--- config.mk ---
export PLATFORM = asap7
export DESIGN_NAME = regfile_writeback_queue
export DESIGN_NICKNAME = d
export VERILOG_FILES = /design/src/rtl/mips_pkg.sv /design/src/rtl/wbq_storage.sv /design/src/rtl/regfile_writeback_queue.sv
export SDC_FILE = /design/constraint.sdc
export NUM_CORES = 1
export LEC_CHECK = 0
export BUFFER_PORTS_ARGS = -buffer_cell BUFx2_ASAP7_75t_R
export CORE_ASPECT_RATIO = 0.75
export CORE_MARGIN = 1
export CORE_UTILIZATION = 42
export CORNER = TC
export DETAILED_ROUTE_END_ITERATION = 10
export PLACE_DENSITY = 0.61
export SETUP_SLACK_MARGIN = 5.0
export SLEW_MARGIN = 20
export SYNTH_ARGS = -nofsm -noshare
export SYNTH_HDL_FRONTEND = slang
export SYNTH_SLANG_ARGS = --single-unit
export TNS_END_PERCENT = 50
--- constraint.sdc ---
# times in ps, capacitances in fF
create_clock -name clk -period 485 [get_ports clk]
set_input_delay 72.75 -clock clk [delete_from_list [all_inputs] [get_ports clk]]
set_output_delay 72.75 -clock clk [all_outputs]
set_load 2 [all_outputs]
--- src/rtl/mips_pkg.sv ---
// Shared types and widths for the register file write path.
// Imported by the writeback queue and its storage.
package mips_pkg;

  localparam int NUM_REGS = 16;
  localparam int DATA_W   = 32;
  localparam int REG_W    = $clog2(NUM_REGS);

  typedef struct packed {
    logic [REG_W-1:0]  reg_idx;
    logic [DATA_W-1:0] data;
  } wb_entry_t;

endpackage

--- src/rtl/wbq_storage.sv ---
// Circular buffer of pending register writes with valid bits.
// Exposes the head entry and per-entry register match vectors.
module wbq_storage
  import mips_pkg::*;
#(
  parameter int DEPTH = 4,
  localparam int PW = $clog2(DEPTH)
) (
  input  logic             clk,
  input  logic             rst_n,
  input  logic             push_i,
  input  wb_entry_t        push_entry_i,
  input  logic             pop_i,
  input  logic             clear_i,
  input  logic [REG_W-1:0] query_a_i,
  input  logic [REG_W-1:0] query_b_i,
  output wb_entry_t        head_o,
  output logic [DEPTH-1:0] match_a_o,
  output logic [DEPTH-1:0] match_b_o
);

  logic [PW-1:0]    head_q;
  logic [PW-1:0]    tail_q;
  logic [DEPTH-1:0] valid_q;
  wb_entry_t        entries_q [DEPTH];

  // Pointers and valid bits; power-of-two depth makes wrap free.
  always_ff @(posedge clk or negedge rst_n) begin
    if (!rst_n) begin
      head_q  <= '0;
      tail_q  <= '0;
      valid_q <= '0;
    end else if (clear_i) begin
      head_q  <= '0;
      tail_q  <= '0;
      valid_q <= '0;
    end else begin
      if (push_i) begin
        valid_q[tail_q] <= 1'b1;
        tail_q          <= tail_q + PW'(1);
      end
      if (pop_i) begin
        valid_q[head_q] <= 1'b0;
        head_q          <= head_q + PW'(1);
      end
    end
  end

  // Payload storage; only valid bits need reset.
  always_ff @(posedge clk) begin
    if (push_i && !clear_i) begin
      entries_q[tail_q] <= push_entry_i;
    end
  end

  assign head_o = entries_q[head_q];

  // Per-entry hit against both query indices.
  always_comb begin
    match_a_o = '0;
    match_b_o = '0;
    for (int i = 0; i < DEPTH; i++) begin
      match_a_o[i] = valid_q[i] &&
        (entries_q[i].reg_idx == query_a_i);
      match_b_o[i] = valid_q[i] &&
        (entries_q[i].reg_idx == query_b_i);
    end
  end

endmodule

--- src/rtl/regfile_writeback_queue.sv ---
// In-order write queue in front of the register file write port.
// Drains one entry per cycle and flags registers with writes in flight.
module regfile_writeback_queue
  import mips_pkg::*;
#(
  parameter int DEPTH = 4,
  localparam int CW = $clog2(DEPTH + 1)
) (
  input  logic              clk,
  input  logic              rst_n,
  input  logic              in_valid,
  output logic              in_ready,
  input  logic [REG_W-1:0]  in_reg,
  input  logic [DATA_W-1:0] in_data,
  input  logic              hold,
  input  logic              flush,
  output logic              wr_en,
  output logic [REG_W-1:0]  wr_reg,
  output logic [DATA_W-1:0] wr_data,
  input  logic [REG_W-1:0]  query_reg_a,
  input  logic [REG_W-1:0]  query_reg_b,
  output logic              busy_a,
  output logic              busy_b,
  output logic [CW-1:0]     count
);

  localparam logic [CW-1:0] FULL = CW'(DEPTH);

  logic [CW-1:0]     count_q, count_d;
  logic              wr_en_q, wr_en_d;
  logic [REG_W-1:0]  wr_reg_q, wr_reg_d;
  logic [DATA_W-1:0] wr_data_q, wr_data_d;

  logic             push;
  logic             pop;
  wb_entry_t        push_entry;
  wb_entry_t        head;
  logic [DEPTH-1:0] match_a;
  logic [DEPTH-1:0] match_b;

  assign in_ready   = (count_q != FULL) && rst_n;
  assign push       = in_valid && in_ready && !flush;
  assign pop        = (count_q != '0) && !hold && !flush;
  assign push_entry = '{reg_idx: in_reg, data: in_data};

  wbq_storage #(
    .DEPTH (DEPTH)
  ) u_storage (
    .clk          (clk),
    .rst_n        (rst_n),
    .push_i       (push),
    .push_entry_i (push_entry),
    .pop_i        (pop),
    .clear_i      (flush),
    .query_a_i    (query_reg_a),
    .query_b_i    (query_reg_b),
    .head_o       (head),
    .match_a_o    (match_a),
    .match_b_o    (match_b)
  );

  // Next occupancy and output stage; flush wins over push and pop.
  always_comb begin
    count_d   = count_q;
    wr_en_d   = pop;
    wr_reg_d  = wr_reg_q;
    wr_data_d = wr_data_q;
    if (flush) begin
      count_d = '0;
    end else begin
      count_d = count_q + CW'(push) - CW'(pop);
    end
    if (pop) begin
      wr_reg_d  = head.reg_idx;
      wr_data_d = head.data;
    end
  end

  // State registers.
  always_ff @(posedge clk or negedge rst_n) begin
    if (!rst_n) begin
      count_q   <= '0;
      wr_en_q   <= 1'b0;
      wr_reg_q  <= '0;
      wr_data_q <= '0;
    end else begin
      count_q   <= count_d;
      wr_en_q   <= wr_en_d;
      wr_reg_q  <= wr_reg_d;
      wr_data_q <= wr_data_d;
    end
  end

  assign count   = count_q;
  assign wr_en   = wr_en_q;
  assign wr_reg  = wr_reg_q;
  assign wr_data = wr_data_q;

  // Queue hits plus the write sitting on the register file port.
  assign busy_a = (|match_a) ||
    (wr_en_q && (wr_reg_q == query_reg_a));
  assign busy_b = (|match_b) ||
    (wr_en_q && (wr_reg_q == query_reg_b));

endmodule

==> impl_metrics.yaml, run 1 <==
run:
  cap_viol_max_count: 0
synthesis:
  synth_top_area_frac: 0.316
  synth_area_um2: 133
  ys_top_cells_by_area: "DFFHQNx1, DFFASRHQNx1, AO21x1"
  ys_ff_latch: 192
  ys.flop_type: "DFFHQNx1"
  synth.most_common_cell: "DFFHQNx1"
  ys_seq_area_frac: 0.452
  async_flop_share: 0.250
  syn_avg_cell_area_um2: 0.134
  syn_inst: 994
  ys_warn_count: 1
  yosysTopAreaCell: "DFFHQNx1"
  synth_cell_type_count: 32
  synth_common_cells: "DFFHQNx1, AO21x1, INVx1"
routing:
  first_pass_iters: 4
  drt-m2-wl_um: 1240
  wl_m3_um: 1240
  antenna_left: 0
  wl_um: 2790
  drt_iter0_drc: 220
  vias: 9075
  drc_errors: 0
  vias_per_cell: 7.46
  wl_m4_um: 232
  wl_per_cell_um: 2.29
grt:
  use_m3: 0.158
  grt_max_degree: 53
  grt.m2_usage: 0.221
  grt_pass1_wl_um: 4280
  grtUsagem4: 0.0215
  busiest_layer: "M2"
  grt_use_total: 0.0860
  grt-ovfl-total: 0
  grt_pass1_vias: 7999
clock_tree:
  clk_latency_ps: 87
  cts-root-buf: "BUFx4"
  postCtsSetupBuffers: 0
  cts_max_level: 4
  cts_tree: "built"
  cts_sinks: 192
  cts_resized: 0
  cts_buffer_depth: 2
  cts_hold_buffers: 0
  numCtsBuffers: 17
  path_clk_slew_ps: 19
sta:
  worstMarginPinSlew_ps: 204
  hold_viol_final: 0
  relSlewSlack: 0.361
  grt_setup_unrepaired: "false"
  max_freq_mhz: 2550
  report.final.setup_viol: 0
  min_period_ps: 392
  period_share: 0.808
  slew_viol_final: 0
  fin_skew_ps: 6.09
  fin_setup_tns_ps: 0
power:
  ir_drop_uv: 3670
  p_leak_uw: 0.122
  p_per_area_nw_per_um2: 13000
  power.total_uw: 1900
final_layout:
  multi_input_area_um2: 60.0
  final_cells: 1216
  finalCoreUtilization: 0.471
  syn2layout_area_growth_pct: 9.92
  antenna_cells: 0
  finalNetCount: 1141
  num-fill-cells: 1562
  largest_register_ff_count: 144
  top_register: "u_storage.entries_q"
  seqCellArea_um2: 60.2
  drive_gt1_frac: 0.283
floorplan:
  core-area_um2: 310
  initial_core_util: 0.429
  dieArea_um2: 393
  die_w_um: 22.6
  num_rows: 56
  die_h_um: 17.4
  io_pins: 92
worst_setup_path:
  end_kind: "output port"
  crit_type: "flip-flop to output port"
  critical_path_required_ps: 412
  critPathLaunch: "u_storage.entries_q[2][34]"
  rrSetupSlack_ps: 96
  rr_endpoint: "count[2]"
  cp.arrival_ps: 319
  r2r-start: "count[1]"
  cp_max_fo: 4
  r2r_cells: 9
  cp-start-kind: "flip-flop"
outcome:
  status: "complete, no violations"
hold_path:
  whs_path_depth: 2
  min_to: "u_storage.valid_q[3]"
  hp-start: "flush"
  hp-class: "primary input to flip-flop"
placement:
  gp_congestion: 0.574
  hpwl_um: 1750
  placed_cells: 1184
  io_buffers: 91
-- cells in the final DEF (no fill, tap or decap), types with 4 or more instances in the layout --
cell type	instances
DFFHQNx1	144
OR5x1	9
INVx1	121
INVx2	4
OA211x2	73
NAND2x1	78
BUFx3	15
OA21x2	41
DFFASRHQNx1	48
BUFx6f	5
AND4x1	71
NOR2x1	72
TIEHIx1	48
BUFx10	17
XNOR2x2	40
AO21x1	143
BUFx2	93
AND2x2	6
AND3x1	7
OR3x1	42
-- per-layer routing --
layer  up-vias  part of all wire
M1        3495                 -
M3         501              0.44
M2        5003              0.44
M5           0             0.028
M6           0                 0
M4          76             0.083
M7           -                 0
-- worst max-delay path: stages, from the launching register on --
cell      delay (ps)
DFFHQNx1          74
XNOR2x2           44
OR5x1             47
OA21x2            19
AND4x1            17
INVx1              9
BUFx2             20
-- report_power, final --
| part | total (µW) | internal (µW) | switching [µW] |
|---|---|---|---|
| sequential | 829 | 730 | 98.6 |
| combinational | 664 | 365 | 299 |
| clock | 411 | 223 | 188 |
| total | 1900 | 1320 | 586 |
-- worst max-delay path by stage --
| stage | cells after the start | end |
|---|---|---|
| finish | 6 | busy_b |
| global route | 7 | u_storage.entries_q[2][10] |
| CTS | 6 | busy_b |
| detailed placement | 9 | count[2] |
| global placement | 9 | count[2] |
| floorplan | 10 | count[2] |
-- through the flow --
step           hold slack (ps)  cell area, µm²  worst slack (ps)
6_report                  9.21             146              93.3
5_1_grt                   3.43             146              82.2
4_1_cts                   7.37             146              94.2
3_5_place_dp              64.7             140               100
3_3_place_gp              64.5             140               104
2_1_floorplan             51.6             135               128
-- logic make-up (layout without fill, tap and decap cells) --
group,after synthesis,count (layout),share of synthesized area
flops,192,192,0.452
fa+ha+maj,1,1,0.00153
buf+inv,206,269,0.0964
xor+xnor,42,42,0.0508
simple gates,286,286,0.198
other cells,1,48,0.000329
compound gates,266,266,0.200
-- final cells by class --
class	count	share of cell area
sequential	192	0.412
timing repair buffer	112	0.0607
clock inverter	10	0.0101
tap	112	0.0223
inverter	125	0.0378
multi-input combinational	595	0.410
clock buffer	22	0.0330
tie	48	0.0144
(Power assumes the default switching activity.)
==> run 2: changes to the inputs <==
ABC_AREA = 1   (was unset)
clock period = 409 ps   (was 485 ps; I/O delays follow)
==> impl_metrics.yaml, run 2 <==
synthesis:
  synth_top_area_frac: 0.309
  yosysTopAreaCell: "DFFHQNx1"
  ys_ff_latch: 192
  ys_seq_area_frac: 0.442
  ys_warn_count: 1
  ys.flop_type: "DFFHQNx1"
  ys_top_cells_by_area: "DFFHQNx1, DFFASRHQNx1, OR3x1"
  synth_cell_type_count: 30
  synth_area_um2: 136
  synth_common_cells: "DFFHQNx1, OR3x1, NAND2x1"
  async_flop_share: 0.250
  synth.most_common_cell: "DFFHQNx1"
  syn_avg_cell_area_um2: 0.140
  syn_inst: 974
worst_setup_path:
  cp_max_fo: 4
  r2r_cells: 7
  crit_type: "flip-flop to output port"
  cp.arrival_ps: 288
  r2r-start: "count[0]"
  rrSetupSlack_ps: 73
  cp-start-kind: "flip-flop"
  rr_endpoint: "u_storage.entries_q[0][2]"
  end_kind: "output port"
  critical_path_required_ps: 348
sta:
  grt_setup_unrepaired: "false"
  period_share: 0.855
  slew_viol_final: 0
  fin_setup_tns_ps: 0
  worstMarginPinSlew_ps: 199
  hold_viol_final: 0
  relSlewSlack: 0.378
  min_period_ps: 350
  report.final.setup_viol: 0
  fin_skew_ps: 6.41
  max_freq_mhz: 2860
clock_tree:
  cts-root-buf: "BUFx4"
  cts_tree: "built"
  path_clk_slew_ps: 18
  cts_sinks: 192
  cts_max_level: 4
  cts_buffer_depth: 2
  clk_latency_ps: 86
  postCtsSetupBuffers: 0
  numCtsBuffers: 17
final_layout:
  final_cells: 1232
  final_cell_mix: "DFFHQNx1, OR3x1, BUFx2, NAND2x1, OA21x2"
  largest_register_ff_count: 144
  antenna_cells: 0
  finalNetCount: 1155
  num-fill-cells: 1625
  drive_gt1_frac: 0.332
  final_common_cell: "DFFHQNx1"
  syn2layout_area_growth_pct: 10.8
  top_register: "u_storage.entries_q"
routing:
  wl_um: 2620
  antenna_left: 0
  vias_per_cell: 7.15
  vias: 8811
  first_pass_iters: 3
  wl_per_cell_um: 2.13
  drt_iter0_drc: 160
  drc_errors: 0
floorplan:
  die_w_um: 22.8
  initial_core_util: 0.426
  num_rows: 57
  die_h_um: 17.6
  dieArea_um2: 401
  io_pins: 92
  core-area_um2: 319
placement:
  hpwl_um: 1680
  io_buffers: 91
  gp_congestion: 0.531
  placed_cells: 1170
outcome:
  status: "complete, no violations"
power:
  power.total_uw: 2270
  p_per_area_nw_per_um2: 15000
  p_leak_uw: 0.124
  ir_drop_uv: 5760
grt:
  grt_pass1_wl_um: 4080
  grt_pass1_vias: 7951
  grt-ovfl-total: 0
  grt_max_degree: 74
  grt_use_total: 0.0802
hold_path:
  hp-class: "primary input to flip-flop"
  whs_path_depth: 3
  min_to: "u_storage.entries_q[3][2]"
  hp-start: "in_data[2]"
run:
  cap_viol_max_count: 0
run 2: worst max-delay path, cell delays in order (launching register included):
cell and delay [ps]:
DFFASRHQNx1 78, XOR2x2 43, NAND2x1 11, NOR3x1 14, NOR2x1 14, NAND3x1 17
BUFx2 24
run 2: layout make-up:
class	count	area, µm²	share of cell area
Multi-Input combinational cell	654	66.5	0.441
Tap cell	114	3.32	0.0220
Timing Repair Buffer	138	10.9	0.0722
Inverter	54	2.43	0.0161
Clock buffer	22	4.10	0.0272
Tie cell	48	2.10	0.0139
Sequential cell	192	60.2	0.399
Clock inverter	10	1.33	0.00880
run 2: how the worst max path moves through the flow:
stage / slack [ps] / start / end / cells past startpoint
4_1_cts: 57 / wr_reg[3] / busy_a / 6
6_report: 59 / wr_reg[3] / busy_a / 6
2_1_floorplan: 102 / count[0] / count[2] / 8
3_3_place_gp: 79 / flush / u_storage.entries_q[0][7] / 7
5_1_grt: 47 / wr_reg[3] / busy_a / 6
3_5_place_dp: 75 / flush / u_storage.entries_q[0][3] / 7
run 2: through the flow:
stage | setup WS, ps | util | cell area, µm² | hold WS, ps
after floorplan | 102 | - | 138 | 40.2
after global placement | 79.3 | 0.449 | 143 | 52.4
after detailed placement | 75.3 | 0.449 | 143 | 53.0
after CTS | 56.7 | 0.472 | 151 | 0.250
after global routing | 47.1 | 0.473 | 151 | 0.116
final | 59.4 | 0.473 | 151 | 3.58
run 2: per-layer routing:
layer  GRT usage  wire, µm  part of all wire  vias up
M1             -         -                 -     3448
M2         0.205      1180              0.45     4917
M3         0.150      1190              0.45      376
M4        0.0214       192             0.073       70
M5        0.0170        60             0.023        0
M6             0         0                 0        0
M7             0         0                 0        -
run 2: report_power, final:
group          switching, µW  leakage [µW]  internal (µW)
clock                    213       0.00710            217
combinational            402        0.0771            491
sequential               119        0.0403            823
total                    734         0.124           1530
run 2: cells by family after synthesis:
kind of cell | after synthesis | synth area share
adder cells (fa/ha/maj) | 1 | 0.00150
AND/OR/NAND/NOR | 413 | 0.279
flip-flops | 192 | 0.442
AO/OA/AOI/OAI | 198 | 0.159
buffers and inverters | 127 | 0.0689
XOR/XNOR | 42 | 0.0495
other | 1 | 0.000321
run 2: repair_timing:
item                      4_1_cts  5_1_grt
hold endpoints to repair       32        2
hold buffers                   28        2
gates resized for setup         0        0
==> run 3: changes to the inputs <==
CELL_PAD_IN_SITES_DETAIL_PLACEMENT = 1   (was unset)
CELL_PAD_IN_SITES_GLOBAL_PLACEMENT = 1   (was unset)
PLACE_DENSITY = 0.72   (was 0.61)
==> impl_metrics.yaml, run 3 (synthesis gave the netlist of run 2 again) <==
outcome:
  status: "complete, no violations"
clock_tree:
  cts-root-buf: "BUFx4"
  path_clk_slew_ps: 20
  clk_latency_ps: 86
  numCtsBuffers: 17
  cts_max_level: 4
  cts_buffer_depth: 2
  cts_tree: "built"
  cts_sinks: 192
floorplan:
  num_rows: 57
  die_h_um: 17.6
  die_w_um: 22.8
  initial_core_util: 0.426
  io_pins: 92
  core-area_um2: 319
  dieArea_um2: 401
routing:
  drt_iter0_drc: 153
  vias_per_cell: 7.17
  antenna_left: 0
  wl_per_cell_um: 2.24
  wl_um: 2760
  drc_errors: 0
  first_pass_iters: 3
  vias: 8840
worst_setup_path:
  cp-start-kind: "flip-flop"
  crit_type: "flip-flop to output port"
  cp_max_fo: 4
  cp.arrival_ps: 286
  critical_path_required_ps: 348
  path_buf_inv: 1
  worst_path_largest_cell_delay_ps: 77
  end_kind: "output port"
  cpMaxStageDelayCell: "DFFASRHQNx1"
  cpLargestDelayFamily: "flip-flops"
  cp_cell_sequence: "XOR2x2, NAND2x1, NOR3x1, NOR2x1, NAND3x1, BUFx2"
sta:
  worstMarginPinSlew_ps: 212
  fin_ws_ps: 61.2
  period_share: 0.850
  whs_ps: 1.17
  min_period_ps: 348
  relSlewSlack: 0.338
  fin_skew_ps: 6.41
  report.final.setup_viol: 0
  hold_viol_final: 0
  slew_viol_final: 0
  grt_setup_unrepaired: "false"
  max_freq_mhz: 2880
  fin_setup_tns_ps: 0
placement:
  hpwl_um: 1830
  gp_congestion: 0.526
  io_buffers: 91
  placed_cells: 1171
  place_area_um2: 143
  pre_cts_slack_ps: 75.3
power:
  power_frac_seq: 0.405
  switching_share: 0.323
  combPwrFrac: 0.386
  p_switching_uw: 752
  internal_power_uw: 1580
  p_per_area_nw_per_um2: 15300
  ir_drop_uv: 4000
  p_leak_uw: 0.126
  clkPwrFrac: 0.209
grt:
  grt_max_degree: 74
  grt_use_total: 0.0859
  grt_pass1_vias: 8322
  grt_pass1_wl_um: 4360
  grt-ovfl-total: 0
final_layout:
  final_cells: 1233
  drive_gt1_frac: 0.332
  antenna_cells: 0
  largest_register_ff_count: 144
  syn2layout_area_growth_pct: 11.6
  num-fill-cells: 2037
  final_area_um2: 152
  finalNetCount: 1156
  top_register: "u_storage.entries_q"
  final_common_cell: "DFFHQNx1"
  final_cell_mix: "DFFHQNx1, OR3x1, BUFx2, NAND2x1, OA21x2"
run:
  cap_viol_max_count: 0
hold_path:
  hp-class: "primary input to async pin"
run 3: final cells by class:
cell class              instances  area (µm²)  area share
clock inverters                10        1.44     0.00951
clock buffers                  22        4.83      0.0318
repair buffers                139        11.0      0.0727
flip-flops and latches        192        60.2       0.396
multi-input cells             654        66.5       0.438
tie cells                      48        2.10      0.0138
well taps                     114        3.32      0.0219
inverters                      54        2.43      0.0160
run 3: final timing paths:
path | startpoint | endpoint | slack [ps] | cells past startpoint
max reg2reg | count[0] | u_storage.entries_q[1][19] | 71 | 7
min in group clk | in_reg[0] | u_storage.entries_q[3][32] | 4 | 3
max | wr_reg[3] | busy_b | 61 | 6
max in group asynchronous | rst_n | wr_data[10] | 359 | 2
min | rst_n | wr_data[25] | 1 | 2
min reg2reg | u_storage.entries_q[3][21] | u_storage.entries_q[3][21] | 52 | 1
run 3: per-layer routing:
metal	global-route usage	routed length [µm]
M6	0	0
M7	0	0
M4	0.0220	172
M5	0.0154	52
M2	0.215	1250
M3	0.167	1280
run 3: per-stage QoR:
stage	util	total power [µW]
floorplan	-	1720
global placement	0.449	1860
detailed placement	0.449	1860
CTS	0.474	2340
global route	0.476	2410
finish	0.476	2330
run 3: power groups by stage:
| stage | clock [µW] | combinational (µW) | sequential, µW |
|---|---|---|---|
| detailed placement | 0 | 899 | 964 |
| CTS | 493 | 904 | 946 |
| global route | 510 | 944 | 954 |
| global placement | 0 | 892 | 965 |
| floorplan | 0 | 771 | 945 |
| finish | 488 | 898 | 944 |
run 3: repair_timing:
item	4_1_cts	5_1_grt
endpoints found under the hold margin	23	7
setup buffers	0	0
hold buffers	23	7
gates resized for setup	0	0
run 3: worst reg2reg max path: cells and delay by family, from the launching register on:
kind / cells / stage delay [ps]
buf+inv: 1 / 41
flops: 1 / 79
simple gates: 4 / 155
compound gates: 2 / 48
